`src/rtl/multicycle_ctrl_pkg.sv`:
```
// Shared constants and state type for the multi-cycle datapath sequencer.
// Holds the opcode map, ALU encodings and the controller state enum.
package ctrl_pkg;

    localparam logic [5:0] OP_ADD = 6'b000000;
    localparam logic [5:0] OP_SUB = 6'b000001;
    localparam logic [5:0] OP_LW  = 6'b100011;
    localparam logic [5:0] OP_SW  = 6'b101011;

    localparam logic [1:0] ALU_ADD = 2'b00;
    localparam logic [1:0] ALU_SUB = 2'b01;

    typedef enum logic [2:0] {
        ST_IDLE   = 3'd0,
        ST_FETCH  = 3'd1,
        ST_DECODE = 3'd2,
        ST_EXEC   = 3'd3,
        ST_MEM    = 3'd4,
        ST_WB     = 3'd5,
        ST_HALT   = 3'd6
    } ctrl_state_t;

    function automatic logic op_is_mem(input logic [5:0] op);
        return (op == OP_LW) || (op == OP_SW);
    endfunction

    function automatic logic op_is_legal(input logic [5:0] op);
        return (op == OP_ADD) || (op == OP_SUB) || op_is_mem(op);
    endfunction

endpackage

```
`src/rtl/multicycle_ctrl_if.sv`:
```
// Instruction/data memory handshake bundle between the sequencer and memories.
// The controller is the master: it raises requests and receives acks.
interface multicycle_ctrl_if;

    logic imem_req;
    logic imem_ack;
    logic ir_load;
    logic mem_read;
    logic mem_write;
    logic dmem_ack;

    modport master (
        output imem_req,
        output ir_load,
        output mem_read,
        output mem_write,
        input  imem_ack,
        input  dmem_ack
    );

    modport slave (
        input  imem_req,
        input  ir_load,
        input  mem_read,
        input  mem_write,
        output imem_ack,
        output dmem_ack
    );

endinterface

```
`src/rtl/multicycle_ctrl_ack_wait_timer.sv`:
```
// Counts cycles a memory request has waited without ack; shared by FETCH and MEM.
// expired fires combinationally in the wait cycle where the count reaches the limit.
module ack_wait_timer #(
    parameter int unsigned TIMEOUT_CYCLES = 16
) (
    input  logic clk,
    input  logic rst,
    input  logic clear,
    input  logic tick,
    output logic expired
);

    localparam int unsigned W = $clog2(TIMEOUT_CYCLES + 1);

    logic [W-1:0] count;

    always_ff @(posedge clk) begin
        if (rst || clear) begin
            count <= '0;
        end else if (tick && !expired) begin
            count <= count + W'(1);
        end
    end

    // An ack in the limit cycle drops tick, so a late ack still wins.
    assign expired = tick && (count == W'(TIMEOUT_CYCLES - 1));

endmodule

```
`src/rtl/multicycle_ctrl.sv`:
```
// Multi-cycle sequencer: steps each instruction through fetch, decode, execute,
// memory and writeback, and owns every datapath write enable.
module multicycle_ctrl
    import ctrl_pkg::*;
#(
    parameter int unsigned TIMEOUT_CYCLES = 16,
    parameter int unsigned CNT_W          = 16
) (
    input  logic                 clk,
    input  logic                 rst,
    input  logic                 en,
    input  logic [5:0]           opcode,
    multicycle_ctrl_if.master    bus,
    output logic                 pc_inc,
    output logic [1:0]           alu_op,
    output logic                 reg_write,
    output logic                 instr_done,
    output logic                 illegal_op,
    output logic                 timeout_err,
    output logic [CNT_W-1:0]     retired
);

    ctrl_state_t state;
    ctrl_state_t state_next;
    logic [5:0]  op_q;
    logic        wait_clear;
    logic        wait_tick;
    logic        wait_expired;

    assign wait_clear = !((state == ST_FETCH) || (state == ST_MEM));
    assign wait_tick  = ((state == ST_FETCH) && !bus.imem_ack) ||
                        ((state == ST_MEM)   && !bus.dmem_ack);

    ack_wait_timer #(
        .TIMEOUT_CYCLES(TIMEOUT_CYCLES)
    ) u_timer (
        .clk     (clk),
        .rst     (rst),
        .clear   (wait_clear),
        .tick    (wait_tick),
        .expired (wait_expired)
    );

    always_comb begin
        state_next = state;
        case (state)
            ST_IDLE:   if (en) state_next = ST_FETCH;
            ST_FETCH: begin
                if (bus.imem_ack)       state_next = ST_DECODE;
                else if (wait_expired)  state_next = ST_HALT;
            end
            ST_DECODE: state_next = op_is_legal(opcode) ? ST_EXEC : ST_HALT;
            ST_EXEC:   state_next = op_is_mem(op_q) ? ST_MEM : ST_WB;
            ST_MEM: begin
                if (bus.dmem_ack)       state_next = ST_WB;
                else if (wait_expired)  state_next = ST_HALT;
            end
            ST_WB:     state_next = en ? ST_FETCH : ST_IDLE;
            ST_HALT:   state_next = ST_HALT;
            default:   state_next = ST_IDLE;
        endcase
    end

    always_ff @(posedge clk) begin
        if (rst) begin
            state       <= ST_IDLE;
            op_q        <= '0;
            retired     <= '0;
            illegal_op  <= 1'b0;
            timeout_err <= 1'b0;
        end else begin
            state <= state_next;
            if (state == ST_DECODE) begin
                op_q <= opcode;
                if (!op_is_legal(opcode)) illegal_op <= 1'b1;
            end
            if (wait_expired) timeout_err <= 1'b1;
            if (state == ST_WB) retired <= retired + CNT_W'(1);
        end
    end

    // Strobes decode from state and the latched opcode; only one phase is live at a time.
    assign bus.imem_req  = (state == ST_FETCH);
    assign bus.ir_load   = (state == ST_FETCH) && bus.imem_ack;
    assign bus.mem_read  = (state == ST_MEM) && (op_q == OP_LW);
    assign bus.mem_write = (state == ST_MEM) && (op_q == OP_SW);
    assign alu_op        = ((state == ST_EXEC) && (op_q == OP_SUB)) ? ALU_SUB : ALU_ADD;
    assign pc_inc        = (state == ST_WB);
    assign instr_done    = (state == ST_WB);
    assign reg_write     = (state == ST_WB) && (op_q != OP_SW);

endmodule

```
`src/flat_wrapper.sv`:
```
// flat-port wrapper written by rule: the top's interface ports become plain ports
module multicycle_ctrl_flat import ctrl_pkg::*;
#(
    parameter int unsigned TIMEOUT_CYCLES = 16,
    parameter int unsigned CNT_W          = 16
)
  (clk, rst, en, opcode, pc_inc, alu_op, reg_write, instr_done, illegal_op, timeout_err, retired, bus_imem_req, bus_ir_load, bus_mem_read, bus_mem_write, bus_imem_ack, bus_dmem_ack);
  multicycle_ctrl_if bus_i ();
  input  logic clk;
  input  logic rst;
  input  logic en;
  input  logic [5:0] opcode;
  output logic pc_inc;
  output logic [1:0] alu_op;
  output logic reg_write;
  output logic instr_done;
  output logic illegal_op;
  output logic timeout_err;
  output logic [CNT_W-1:0] retired;
  output wire logic [$bits(bus_i.imem_req)-1:0] bus_imem_req;
  output wire logic [$bits(bus_i.ir_load)-1:0] bus_ir_load;
  output wire logic [$bits(bus_i.mem_read)-1:0] bus_mem_read;
  output wire logic [$bits(bus_i.mem_write)-1:0] bus_mem_write;
  input wire logic [$bits(bus_i.imem_ack)-1:0] bus_imem_ack;
  input wire logic [$bits(bus_i.dmem_ack)-1:0] bus_dmem_ack;
  assign bus_imem_req = bus_i.imem_req;
  assign bus_ir_load = bus_i.ir_load;
  assign bus_mem_read = bus_i.mem_read;
  assign bus_mem_write = bus_i.mem_write;
  assign bus_i.imem_ack = bus_imem_ack;
  assign bus_i.dmem_ack = bus_dmem_ack;
  multicycle_ctrl #(.TIMEOUT_CYCLES(TIMEOUT_CYCLES), .CNT_W(CNT_W)) u_core (.clk(clk), .rst(rst), .en(en), .opcode(opcode), .bus(bus_i), .pc_inc(pc_inc), .alu_op(alu_op), .reg_write(reg_write), .instr_done(instr_done), .illegal_op(illegal_op), .timeout_err(timeout_err), .retired(retired));
endmodule
```
`config.mk`:
```
export PLATFORM = asap7
export DESIGN_NAME = multicycle_ctrl_flat
export DESIGN_NICKNAME = d
export VERILOG_FILES = /design/src/rtl/multicycle_ctrl_pkg.sv /design/src/rtl/multicycle_ctrl_if.sv /design/src/rtl/multicycle_ctrl_ack_wait_timer.sv /design/src/rtl/multicycle_ctrl.sv /design/src/flat_wrapper.sv
export SDC_FILE = /design/constraint.sdc
export NUM_CORES = 1
export LEC_CHECK = 0
export BUFFER_PORTS_ARGS = -buffer_cell BUFx2_ASAP7_75t_R
export CAP_MARGIN = 15
export CORE_MARGIN = 1
export CORE_UTILIZATION = 45
export CORNER = BC
export DETAILED_ROUTE_END_ITERATION = 7
export HOLD_SLACK_MARGIN = 8.0
export PLACE_DENSITY = 0.76
export SYNTH_ARGS = -nofsm -noshare
export SYNTH_HDL_FRONTEND = slang
export SYNTH_SLANG_ARGS = --single-unit
```
`constraint.sdc`:
```
# times in ps, capacitances in fF
create_clock -name clk -period 230 [get_ports clk]
set_input_delay 34.5 -clock clk [delete_from_list [all_inputs] [get_ports clk]]
set_output_delay 34.5 -clock clk [all_outputs]
set_load 1 [all_outputs]
```
**Word level (Yosys, flattened, before mapping)**

Cells that the tools add are included.

- Register bits after elaboration: 32
- Latch bits: 0
- RAM bits: 0
- Bits in read-only memories: 0
- Output and inout port bits: 27
- Word-level logic and storage cells: 56
- Memories kept: 0

- Add/sub/neg operators: 2
- Multipliers: 0
- Div/mod/pow operators: 0
- Magnitude comparators: 0
- Eq/ne operators: 15
- Shifts and indexed selects: 0
- Mux-type cells: 9
- Bitwise logic cells: 1
- Reduce and logical (&&, ||, !) cells: 23

Operators by type and width:

| kind | number |
|---|---|
| == test 6 bit (second input constant) | 4 |
| one-hot mux 3 bit (7 select lines) | 1 |
| adder 16 x 1 -> 16 bit (second input constant) | 1 |
| 2-to-1 mux 3 bit | 5 |
| == test 6 x 1 -> 1 bit (second input constant) | 2 |
| == test 3 bit (second input constant) | 3 |
| logical AND 1 bit | 9 |
| logical OR 1 bit | 7 |
| == test 3 x 2 -> 1 bit (second input constant) | 2 |
| zero test 6 bit | 1 |
| != test 6 bit (second input constant) | 1 |
| adder 5 x 1 -> 5 bit (second input constant) | 1 |
| == test 5 x 4 -> 1 bit (second input constant) | 1 |
| zero test 1 bit | 4 |
| == test 3 x 1 -> 1 bit (second input constant) | 1 |
| zero test 3 bit | 1 |
| 2-to-1 mux 1 bit | 3 |
| != test 2 bit (second input constant) | 1 |
| AND reduction 2 bit | 1 |
| NOT 1 bit | 1 |

**Depth between registers and ports, before layout**

Gate-level depths: netlist (run 1).

- Depth after elaboration: 7
- Depth in mapped cells: 8
- Mapped depth without buffers: 5

**Modules after synthesis**

A second synthesis (run 1) with hierarchy kept.

- Cells, all modules: 208
- Area total of the unflattened synthesis: 25.807 um2

By module, submodules not included:

| module | instances | cells an instance | area each (um2) |
|---|---|---|---|
| multicycle_ctrl | 1 | 181 | 22.307 |
| ack_wait_timer | 1 | 27 | 3.499 |

**Least setup slack after synthesis (run 1)**

OpenSTA, ideal clock, no wires.

- Path type: register to register
- Start: reg u_core.retired[0]
- End: reg u_core.retired[14]
- Arrival time: 180.5 ps
- Path slack: 34.4 ps
- Cell stages (with the launch flop): 8
- Buffers on the path: 2
- Cell sequence: DFFHQNx1 OR3x1 OR4x1 BUFx3 OR3x1 BUFx6f OR3x1 AOI21x1

- Longest elaborated chain between the ends: 1

Ends and longest elaborated chain:

| element | RTL line | RTL |
|---|---|---|
| start, declared | multicycle_ctrl.sv:20 | `output logic [CNT_W-1:0] retired` |
| start signal, assigned | multicycle_ctrl.sv:78 | `if (state == ST_WB) retired <= retired + CNT_W'(1);` |
| adder 16 x 1 -> 16 bit | multicycle_ctrl.sv:78 |  |

No other way between the ends.
A chain may end at the register's enable or synchronous reset.

**Final worst setup path (run 1)**

- Start: reg u_core.state[0]
- End: out alu_op[0]

- Longest elaborated chain between the ends: 3

Ends and longest elaborated chain:

| element | RTL line | RTL |
|---|---|---|
| start, declared | multicycle_ctrl.sv:23 | `ctrl_state_t state;` |
| start signal, assigned | multicycle_ctrl.sv:72 | `state <= state_next;` |
| == test 3 x 2 -> 1 bit | multicycle_ctrl.sv:87 | `assign alu_op = ((state == ST_EXEC) && (op_q == OP_SUB)) ? ALU_SUB : ALU_ADD;` |
| logical AND 1 bit | multicycle_ctrl.sv:87 |  |
| 2-to-1 mux 1 bit | multicycle_ctrl.sv:87 |  |
| end, declared | flat_wrapper.sv:14 | `output logic [1:0] alu_op;` |

No other way between the ends.

==> results of run 1 <==
## Yosys cell counts
cell type	number	share of area, %
AND2x2	6	2.2
AND3x1	16	6.0
AND3x2	2	0.87
AND4x1	4	1.7
AO21x1	4	1.5
AO22x1	1	0.56
AO32x1	1	0.50
AOI211x1	1	0.74
AOI21x1	1	0.50
BUFx2	8	2.5
BUFx3	2	0.74
BUFx6f	2	1.2
DFFHQNx1	32	40
INVx1	26	4.8
INVx2	1	0.25
INVx3	1	0.31
NAND2x1	15	5.6
NAND3x1	1	0.68
NOR2x1	5	1.9
NOR3x1	1	0.68
OA211x2	8	4.0
OA21x2	7	3.0
OAI21x1	9	4.5
OR2x2	5	1.9
OR3x1	17	6.3
OR4x1	7	3.0
OR4x2	1	0.50
OR5x1	2	0.99
TIELOx1	1	0.19
XNOR2x2	4	2.7
## cell type report
class,count,area (sq um)
clock buffer,7,0.671
sequential,32,9.33
tap,52,1.52
timing repair buffer,43,3.24
clock inverter,1,0.0729
fill,271,22.5
tie,1,0.0437
inverter,28,1.27
multi-input combinational,118,11.8
## layer usage
layer / share of wire (%) / GRT usage [%] / wire, microns
M7: 0 / 0 / 0
M2: 44 / 12.9 / 167
M3: 44 / 10.3 / 169
M5: 2.3 / 1.69 / 9
M6: 0 / 0 / 0
M4: 9.4 / 2.95 / 36
## path summary, 6_finish.rpt
check                      from                 end  cells after the start
max reg2reg   u_core.retired[0]  u_core.retired[14]                      5
max             u_core.state[0]           alu_op[0]                      5
min reg2reg  u_core.retired[14]  u_core.retired[14]                      1
min                   opcode[4]      u_core.op_q[4]                      2
## power groups by stage
stage               Clock (mW)  Combinational, mW  Sequential, mW
floorplan                    0             0.0378           0.227
global placement             0             0.0470           0.228
detailed placement           0             0.0471           0.228
CTS                      0.141             0.0473           0.220
global route             0.147             0.0496           0.220
finish                   0.140             0.0471           0.220
## worst register-to-register path, stage by stage, from the launching register on
cell,delay (ps)
DFFHQNx1,47
OR3x1,24
OR4x1,47
OR3x1,45
OR3x1,30
AOI21x1,10
## through the flow
| step | instances | utilization (%) | cell area [sq um] |
|---|---|---|---|
| 6_report | 282 | 55.5 | 28.0 |
| 3_5_place_dp | 274 | 54.0 | 27.2 |
| 5_1_grt | 282 | 55.5 | 28.0 |
| 4_1_cts | 282 | 55.5 | 28.0 |
| 2_1_floorplan | 191 | - | 23.5 |
| 3_3_place_gp | 274 | 54.0 | 27.2 |
## flip-flops by register name, indices dropped and copies added (netlist names)
signal	cells
u_core.retired	16
u_core.timeout_err	1
u_core.state	3
u_core.op_q	6
u_core.u_timer.count	5
u_core.illegal_op	1
## kinds of logic (layout without fill, tap and decap cells)
family,count (synthesis),after routing,synth area share (%)
other,1,1,0.186
flip-flops,32,32,39.7
XOR/XNOR,4,4,2.73
buffers and inverters,40,79,9.86
AND/OR/NAND/NOR,82,82,32.3
AO/OA/AOI/OAI,32,32,15.3
==> summary.md, run 1 <==
| Metric | Value |
|---|---|
| Status | `completed` |
| CP max stage delay | `49 ps` |
| Remaining antenna violation count after routing | `0` |
| Ratio of final minimum period to clock period | `97.5%` |
| Final Power | `0.407 mW` |
| Chip Height | `9.23 microns` |
| Inserted Clock Buffers | `5` |
| Required time worst endpoint | `196 ps` |
| Reg2reg setup slack | `21 ps` |
| Setup WS pre-CTS | `20.1 ps` |
| Vias | `1687` |
| RSZ-0062 raised after global routing | `no` |
| DRC violations left | `0` |
| Cell Pwr Density | `14500 mW/mm^2` |
| Crit-path most repeated cell | `AND4x1` |
| Slew headroom | `76.0%` |
| CP delay by family, top | `simple AND/OR/NAND/NOR gates` |
| Min Tclk post-route | `224 ps` |
| Peak supply drop | `2810 uV` |
| Post-cts sizing count | `0` |
| Clock Pin Slew Worst Setup and Hold Paths | `23 ps` |
| Vias/cell | `5.98` |
| Yosys warning count | `1` |
| TNS Setup | `0 ps` |
| First-pass GRT wire length | `634 microns` |
| Layout area overhead | `18.9%` |
| Total gr overflow | `0` |
| Post-CTS Setup Repair Bufs | `0` |
| Hold bufs inserted after CTS | `0` |
| FP Rows | `26` |
| Setup Skew | `3.03 ps` |
| Unique cell type count in the Yosys netlist | `30` |
| Number of nets in the layout | `240` |
| IO Pins | `38` |
| FF+latch count, synth | `32` |
| Crit path max fanout | `6` |
| Core Area | `50.4 sq um` |
| Combinational power share | `11.6%` |
| Die area | `85.2 sq um` |
| CP Buf/Inv Count | `2` |
| Initial drt markers | `6` |
| Hold/Removal Path Class | `input pin to flip-flop` |
| Clk pwr share | `34.4%` |
| Post-synthesis sequential area ratio | `39.7%` |
| Vias in the first global route | `1520` |
| DP Wirelength | `296 microns` |
| Mapped Nets | `202` |
| Port Buf Inserts | `36` |
| Seq pwr share | `54.0%` |
| Critical setup path kind | `flip-flop to primary output` |
| Die width | `9.23 microns` |
| Antenna cells | `0` |
| Worst endpoint data arrival time | `190 ps` |
| Slowest CP cell | `DFFHQNx1` |
| CTS sink cnt | `32` |
| Pleak | `17.6 nW` |
| Final setup margin | `5.70 ps` |
| Share of cells above drive strength 1 | `37.4%` |
| FMAX | `4.46 GHz` |
| Synth Instances | `191` |
| Drt total wl | `383 microns` |
| Max Cap Viol | `0` |
| Total GRT Usage | `5.68%` |
| Worst-case clock buffer depth | `2` |
| Gpl congestion | `0.519` |
| H-tree depth | `2` |
| Syn Std Cell Area | `23.5 sq um` |
| Avg WL per Cell | `1.36 microns` |
| Fin. max-slew vios | `0` |
| Setup crit end kind | `primary output` |
| Clock root buffer master | `BUFx2` |
| Final setup violation count | `0` |
| Hold Slack | `16.6 ps` |
| Internal Power | `0.303 mW` |
| Switch Pwr | `0.103 mW` |
| CP Cell Sequence | `INVx2, AND3x1, AND4x1, AND4x1, BUFx2` |
| CP Launch Type | `flip-flop` |
| Starting density of the core | `46.6%` |
| Hold Vio Cnt, Final | `0` |
| DRT Pass-1 Iters | `2` |
| Most common cell after layout, fill and taps aside | `BUFx2` |
| Commonest non-fill, non-tap cells in the layout | `42 x BUFx2, 32 x DFFHQNx1, 26 x INVx1, 17 x OR3x1, 16 x AND3x1` |
| Sw Ratio | `25.4%` |
| CTS tree | `built` |
| Mean Syn Cell Area | `0.123 sq um` |
| Slew at the pin closest to its max-slew limit | `76.8 ps` |
| Worst-Skew Late Latency | `37 ps` |
| Largest net degree at the start of global routing | `18` |
(Power assumes the default switching activity.)
==> run 2: changes to the inputs <==
--- a/config.mk
+++ b/config.mk
@@ -12,6 +12,7 @@
 export CORNER = BC
 export DETAILED_ROUTE_END_ITERATION = 7
 export HOLD_SLACK_MARGIN = 8.0
+export MAX_ROUTING_LAYER = M5
 export PLACE_DENSITY = 0.76
 export SYNTH_ARGS = -nofsm -noshare
 export SYNTH_HDL_FRONTEND = slang
==> run 2 against run 1 <==
  * First-iteration DRC count rose by 17%
  * Largest power group unchanged
  * Final cell count rose by 0.35%
  * Critical path depth did not move
==> summary.md, run 2 (synthesis results as in run 1) <==
| Metric | Value |
|---|---|
| Port Buf Inserts | `36 (unchanged)` |
| Starting density of the core | `46.6% (unchanged)` |
| First-pass GRT wire length | `643 microns (was 634 microns)` |
| Max Cap Viol | `0 (unchanged)` |
| Biggest registers after layout | `u_core.retired: 16 flops, u_core.op_q: 6 flops, u_core.u_timer.count: 5 flops (unchanged)` |
| Hold wc startpoint | `opcode[4] (unchanged)` |
| Cell Pwr Density | `14100 mW/mm^2 (was 14500 mW/mm^2)` |
| Drt total wl | `384 microns (was 383 microns)` |
| Clock Pin Slew Worst Setup and Hold Paths | `23 ps (about the same)` |
| Clock root buffer master | `BUFx2 (unchanged)` |
| Layout area overhead | `19.0% (was 18.9%)` |
| Remaining antenna violation count after routing | `0 (unchanged)` |
| Antenna cells | `0 (unchanged)` |
| CP Launch Type | `flip-flop (unchanged)` |
| Setup Skew | `2.87 ps (was 3.03 ps)` |
| Number of nets in the layout | `241 (was 240)` |
| Pleak | `17.6 nW (about the same)` |
| Post-cts sizing count | `0 (unchanged)` |
| Final setup violation count | `0 (unchanged)` |
| Critical setup path kind | `flip-flop to primary output (unchanged)` |
| Chip Height | `9.23 microns (unchanged)` |
| Slew headroom | `76.1% (was 76.0%)` |
| Largest Register | `u_core.retired (unchanged)` |
| Crit path max fanout | `6 (unchanged)` |
| Vias | `1675 (was 1687)` |
| # fillers | `275 (was 271)` |
| Final core occ | `55.5% (about the same)` |
| Fin. max-slew vios | `0 (unchanged)` |
| RSZ-0062 raised after global routing | `no (unchanged)` |
| Final setup margin | `9.22 ps (was 5.70 ps)` |
| Setup WS pre-CTS | `20.0 ps (was 20.1 ps)` |
| Avg WL per Cell | `1.36 microns (about the same)` |
| Min Tclk post-route | `221 ps (was 224 ps)` |
| Die area | `85.2 sq um (unchanged)` |
| H-tree depth | `2 (unchanged)` |
| Hold Slack | `16.2 ps (was 16.6 ps)` |
| Status | `completed (unchanged)` |
| Commonest non-fill, non-tap cells in the layout | `41 x BUFx2, 32 x DFFHQNx1, 26 x INVx1, 17 x OR3x1, 16 x AND3x1 (was 42 x BUFx2, 32 x DFFHQNx1, 26 x INVx1, 17 x OR3x1, 16 x AND3x1)` |
| Ratio of final minimum period to clock period | `96.0% (was 97.5%)` |
| Share of cells above drive strength 1 | `37.7% (was 37.4%)` |
| Inserted Clock Buffers | `5 (unchanged)` |
| R2r startpoint | `u_core.retired[0] (unchanged)` |
| CTS sink cnt | `32 (unchanged)` |
| Hold/Removal Path Class | `input pin to flip-flop (unchanged)` |
| Peak supply drop | `3130 uV (was 2810 uV)` |
| TNS Setup | `0 ps (unchanged)` |
| Worst-Skew Late Latency | `37 ps (about the same)` |
| CTS tree | `built (unchanged)` |
| DRC violations left | `0 (unchanged)` |
| Vias in the first global route | `1579 (was 1520)` |
| Required time worst endpoint | `196 ps (about the same)` |
| Worst-case clock buffer depth | `2 (unchanged)` |
| Vias/cell | `5.92 (was 5.98)` |
| Total GRT Usage | `7.52% (was 5.68%)` |
| Hold Vio Cnt, Final | `0 (unchanged)` |
| DP Wirelength | `300 microns (was 296 microns)` |
| DRT Pass-1 Iters | `2 (unchanged)` |
| Setup crit end kind | `primary output (unchanged)` |
| Total gr overflow | `0 (unchanged)` |
| Initial drt markers | `7 (was 6)` |
| Layout Cells excl Fill | `283 (was 282)` |
| Design area | `28.0 sq um (about the same)` |
| Crit path from | `u_core.state[0] (unchanged)` |
| IO Pins | `38 (unchanged)` |
| Worst endpoint data arrival time | `186 ps (was 190 ps)` |
| Final Power | `0.395 mW (was 0.407 mW)` |
| Placed Area | `27.2 sq um (unchanged)` |
| Most common cell after layout, fill and taps aside | `BUFx2 (unchanged)` |
| Core Area | `50.4 sq um (unchanged)` |
| Largest register FFs | `16 (unchanged)` |
| Placed insts | `274 (unchanged)` |
| Gpl congestion | `0.545 (was 0.519)` |
| FMAX | `4.53 GHz (was 4.46 GHz)` |
| Slew at the pin closest to its max-slew limit | `76.3 ps (was 76.8 ps)` |
| Die width | `9.23 microns (unchanged)` |
| FP Rows | `26 (unchanged)` |
| Largest net degree at the start of global routing | `18 (unchanged)` |
run 2: final timing paths:
path | cells past startpoint | slack [ps] | to
worst min-delay path | 2 | 16 | u_core.op_q[4]
worst max register to register | 5 | 20 | u_core.retired[14]
worst min register to register | 1 | 40 | u_core.retired[14]
worst max-delay path | 5 | 9 | alu_op[0]
run 2: power by group:
part	switching [mW]	internal [mW]
combinational	0.0257	0.0229
clock	0.0743	0.0524
sequential	0.00433	0.215
run 2: critical path: stages (launching register included):
cell and delay [ps]:
DFFHQNx1 47, INVx2 17, AND3x1 24, AND4x1 23, AND4x1 22, BUFx2 14
run 2: timing repair:
action,CTS,global route
setup buffers,0,1
hold buffers,0,0
setup endpoints to repair,0,1
run 2: final cells by class:
cell class	instances	area, sq um	share of cell area, %
clock inverters	1	0.0729	0.261
flip-flops and latches	32	9.33	33.4
well taps	52	1.52	5.42
clock buffers	7	0.598	2.14
inverters	28	1.27	4.53
repair buffers	44	3.32	11.9
tie cells	1	0.0437	0.156
multi-input cells	118	11.8	42.3
run 2: routing by layer:
layer	global-route usage, %	wire length, microns	up-vias
M1	-	-	719
M2	13.5	175	851
M3	10.5	169	85
M4	2.43	28	20
M5	1.79	10	0
M6	-	0	0
M7	-	0	-
==> run 3: changes to the inputs <==
--- a/config.mk
+++ b/config.mk
@@ -5,15 +5,17 @@
 export SDC_FILE = /design/constraint.sdc
 export NUM_CORES = 1
 export LEC_CHECK = 0
+export ABC_AREA = 1
 export BUFFER_PORTS_ARGS = -buffer_cell BUFx2_ASAP7_75t_R
 export CAP_MARGIN = 15
 export CORE_MARGIN = 1
 export CORE_UTILIZATION = 45
 export CORNER = BC
+export CTS_CLUSTER_SIZE = 30
 export DETAILED_ROUTE_END_ITERATION = 7
 export HOLD_SLACK_MARGIN = 8.0
 export MAX_ROUTING_LAYER = M5
-export PLACE_DENSITY = 0.76
+export PLACE_DENSITY = 0.75
 export SYNTH_ARGS = -nofsm -noshare
 export SYNTH_HDL_FRONTEND = slang
 export SYNTH_SLANG_ARGS = --single-unit
==> run 3 against run 2 <==
  * Count of clock-buffer cells in the layout up 1
  * Clock power shrank 5%
  * Global-route usage up 0.22 points
  * Register-to-register slack better by 14 ps
  * Worst hold slack worse by 3.8 ps
  * Sequential power increased by 9.1%
  * Sequential share of layout area shrank 2.3 points
  * Die area rose by 7.8%
  * Via count rose by 2.3%
  * Critical endpoint unchanged
==> summary.md, run 3 <==
| Metric | Value |
|---|---|
| Setup WS pre-CTS | `33.2 ps (was 20.0 ps)` |
| Peak supply drop | `3650 uV (was 3130 uV)` |
| Yosys warning count | `1 (unchanged)` |
| Commonest non-fill, non-tap cells in the layout | `44 x BUFx2, 34 x INVx1, 32 x DFFHQNx1 (was 41 x BUFx2, 32 x DFFHQNx1, 26 x INVx1, 17 x OR3x1, 16 x AND3x1)` |
| Mean Syn Cell Area | `0.124 sq um (was 0.123 sq um)` |
| DRT Pass-1 Iters | `2 (unchanged)` |
| Final setup violation count | `0 (unchanged)` |
| Post-cts sizing count | `0 (unchanged)` |
| # fillers | `278 (was 275)` |
| Die width | `9.58 microns (was 9.23 microns)` |
| Vias/cell | `5.69 (was 5.92)` |
| Most frequent cells after synthesis | `34 x INVx1, 32 x DFFHQNx1, 17 x NAND2x1, 17 x NOR2x1, 17 x OA21x2 (was 32 x DFFHQNx1, 26 x INVx1, 17 x OR3x1)` |
| Setup Skew | `2.84 ps (was 2.87 ps)` |
| Ratio of final minimum period to clock period | `96.1% (was 96.0%)` |
| Crit path from | `u_core.state[2] (was u_core.state[0])` |
| Slew headroom | `79.8% (was 76.1%)` |
| Hold Slack | `12.4 ps (was 16.2 ps)` |
| Hold/Removal Path Class | `input pin to flip-flop (unchanged)` |
| Status | `completed (unchanged)` |
| FP Rows | `27 (was 26)` |
| Total gr overflow | `0 (unchanged)` |
| CTS sink cnt | `32 (unchanged)` |
| Initial drt markers | `16 (was 7)` |
| Async S/R FF share, synth | `0% (unchanged)` |
| DR WL M4 | `34 microns (was 28 microns)` |
| Post-synth top area cell | `DFFHQNx1 (unchanged)` |
| Share of cells above drive strength 1 | `36.8% (was 37.7%)` |
| Worst-Skew Late Latency | `37 ps (about the same)` |
| Antenna cells | `0 (unchanged)` |
| CTS tree | `built (unchanged)` |
| Vias in the first global route | `1653 (was 1579)` |
| Port Buf Inserts | `36 (unchanged)` |
| Post-synthesis sequential area ratio | `36.1% (was 39.7%)` |
| CP Launch Type | `flip-flop (unchanged)` |
| Top_reg_cell synth | `DFFHQNx1 (unchanged)` |
| Crit path max fanout | `6 (unchanged)` |
| Avg WL per Cell | `1.38 microns (was 1.36 microns)` |
| Multi-input gate area | `14.1 sq um (was 11.8 sq um)` |
| Inserted Clock Buffers | `5 (unchanged)` |
| Number of nets in the layout | `257 (was 241)` |
| Highest metal used | `M5 (unchanged)` |
| Share of the synthesized area in the top cell type | `36.1% (was 39.7%)` |
| Largest Register | `u_core.retired (unchanged)` |
| Vias | `1713 (was 1675)` |
| First-pass GRT wire length | `687 microns (was 643 microns)` |
| Required time worst endpoint | `196 ps (about the same)` |
| R2r startpoint | `u_core.state[0] (was u_core.retired[0])` |
| Final setup margin | `8.90 ps (was 9.22 ps)` |
| Clock Pin Slew Worst Setup and Hold Paths | `22 ps (was 23 ps)` |
| Max Cap Viol | `0 (unchanged)` |
| TNS Setup | `0 ps (unchanged)` |
| Mapped Nets | `219 (was 202)` |
| Most common cell after layout, fill and taps aside | `BUFx2 (unchanged)` |
| Clock root buffer master | `BUFx2 (unchanged)` |
| FF+latch count, synth | `32 (unchanged)` |
| Total GRT Usage | `7.74% (was 7.52%)` |
| Biggest registers after layout | `u_core.retired: 16 flops, u_core.op_q: 6 flops, u_core.u_timer.count: 5 flops (unchanged)` |
| FMAX | `4.52 GHz (was 4.53 GHz)` |
| Largest register FFs | `16 (unchanged)` |
| WL M3 | `189 microns (was 169 microns)` |
| DRT M2 WL | `173 microns (was 175 microns)` |
| DP Wirelength | `335 microns (was 300 microns)` |
| RSZ-0062 raised after global routing | `no (unchanged)` |
| FF/Latch Area | `9.33 sq um (unchanged)` |
| Remaining antenna violation count after routing | `0 (unchanged)` |
| Syn Std Cell Area | `25.9 sq um (was 23.5 sq um)` |
| Setup crit end kind | `primary output (unchanged)` |
| Pleak | `17.6 nW (about the same)` |
| Drt total wl | `415 microns (was 384 microns)` |
| Top post-synthesis cells by area | `DFFHQNx1 36%, AOI21x1 6.8%, OA21x2 6.7% (was DFFHQNx1 40%, OR3x1 6.3%, AND3x1 6.0%)` |
| Most numerous cell in the Yosys netlist | `INVx1 (was DFFHQNx1)` |
| Die area | `91.8 sq um (was 85.2 sq um)` |
| Critical setup path kind | `flip-flop to primary output (unchanged)` |
| Fin. max-slew vios | `0 (unchanged)` |
| Hold Vio Cnt, Final | `0 (unchanged)` |
| Chip Height | `9.58 microns (was 9.23 microns)` |
| H-tree depth | `2 (unchanged)` |
| Cell Pwr Density | `15000 mW/mm^2 (was 14100 mW/mm^2)` |
| Design area | `30.1 sq um (was 28.0 sq um)` |
| DRC violations left | `0 (unchanged)` |
| Core Area | `54.7 sq um (was 50.4 sq um)` |
| IO Pins | `38 (unchanged)` |
| Hold wc startpoint | `rst (was opcode[4])` |
| Worst endpoint data arrival time | `187 ps (was 186 ps)` |
| Placed Area | `29.4 sq um (was 27.2 sq um)` |
| Slew at the pin closest to its max-slew limit | `64.7 ps (was 76.3 ps)` |
| Starting density of the core | `47.3% (was 46.6%)` |
| Synth Instances | `208 (was 191)` |
| Unique cell type count in the Yosys netlist | `30 (unchanged)` |
| Min Tclk post-route | `221 ps (about the same)` |
| Worst-case clock buffer depth | `2 (unchanged)` |
| Largest net degree at the start of global routing | `20 (was 18)` |
| Gpl congestion | `0.552 (was 0.545)` |
| Layout area overhead | `16.2% (was 19.0%)` |
## run 3: changes by cell type after synthesis, moves of 5 or more
cell     change
AO21x1       +6
AOI21x1     +14
OA21x2      +10
AND2x2       +5
NOR2x1      +12
INVx1        +8
OR3x1       -16
OR2x2        -5
## run 3: final cells by class
type                            instances  area share, %
Tie cell                                1          0.145
Clock buffer                            8           2.09
Timing Repair Buffer                   38           9.26
Multi-Input combinational cell        133           47.0
Inverter                               35           5.24
Sequential cell                        32           31.0
Tap cell                               54           5.24
## run 3: repair_timing
action,in CTS,in global routing
setup buffers,0,0
hold buffers,0,1
hold endpoints to repair,0,1
## run 3: worst max-delay path, cell delays in order (launching register included)
cell      delay, ps
DFFHQNx1         52
INVx1            18
OR3x1            29
INVx1             8
AND5x1           27
BUFx2            15
## run 3: through the flow
step | std cells | utilization, % | total power [mW]
after floorplan | 208 | - | 0.328
after global placement | 292 | 53.7 | 0.338
after detailed placement | 292 | 53.7 | 0.338
after CTS | 300 | 54.8 | 0.452
after global routing | 301 | 54.9 | 0.464
final | 301 | 54.9 | 0.451
## run 3: path summary, 6_finish.rpt
kind	to	slack, ps	depth (start not counted)
worst min-delay path	u_core.illegal_op	12	2
worst max register to register	u_core.retired[7]	34	6
worst min register to register	u_core.u_timer.count[4]	36	1
worst max-delay path	alu_op[0]	9	5
## run 3: layer usage
layer / vias up / GRT usage (%)
M5: 0 / 2.10
M2: 871 / 13.0
M6: 0 / -
M3: 73 / 11.1
M1: 744 / -
M7: - / -
M4: 25 / 2.97
## run 3: power breakdown
| group | leakage [nW] | internal (mW) | total (mW) | switching (mW) |
|---|---|---|---|---|
| logic | 11.9 | 0.0411 | 0.0906 | 0.0495 |
| clock network | 0.391 | 0.0507 | 0.121 | 0.0700 |
| registers | 5.27 | 0.226 | 0.240 | 0.0136 |
## run 3: cells by family after synthesis
logic type,Yosys count,share of synthesized area (%)
buf+inv,42,9.18
compound gates,52,21.6
xor+xnor,2,1.24
flops,32,36.1
other cells,1,0.169
simple gates,79,31.8
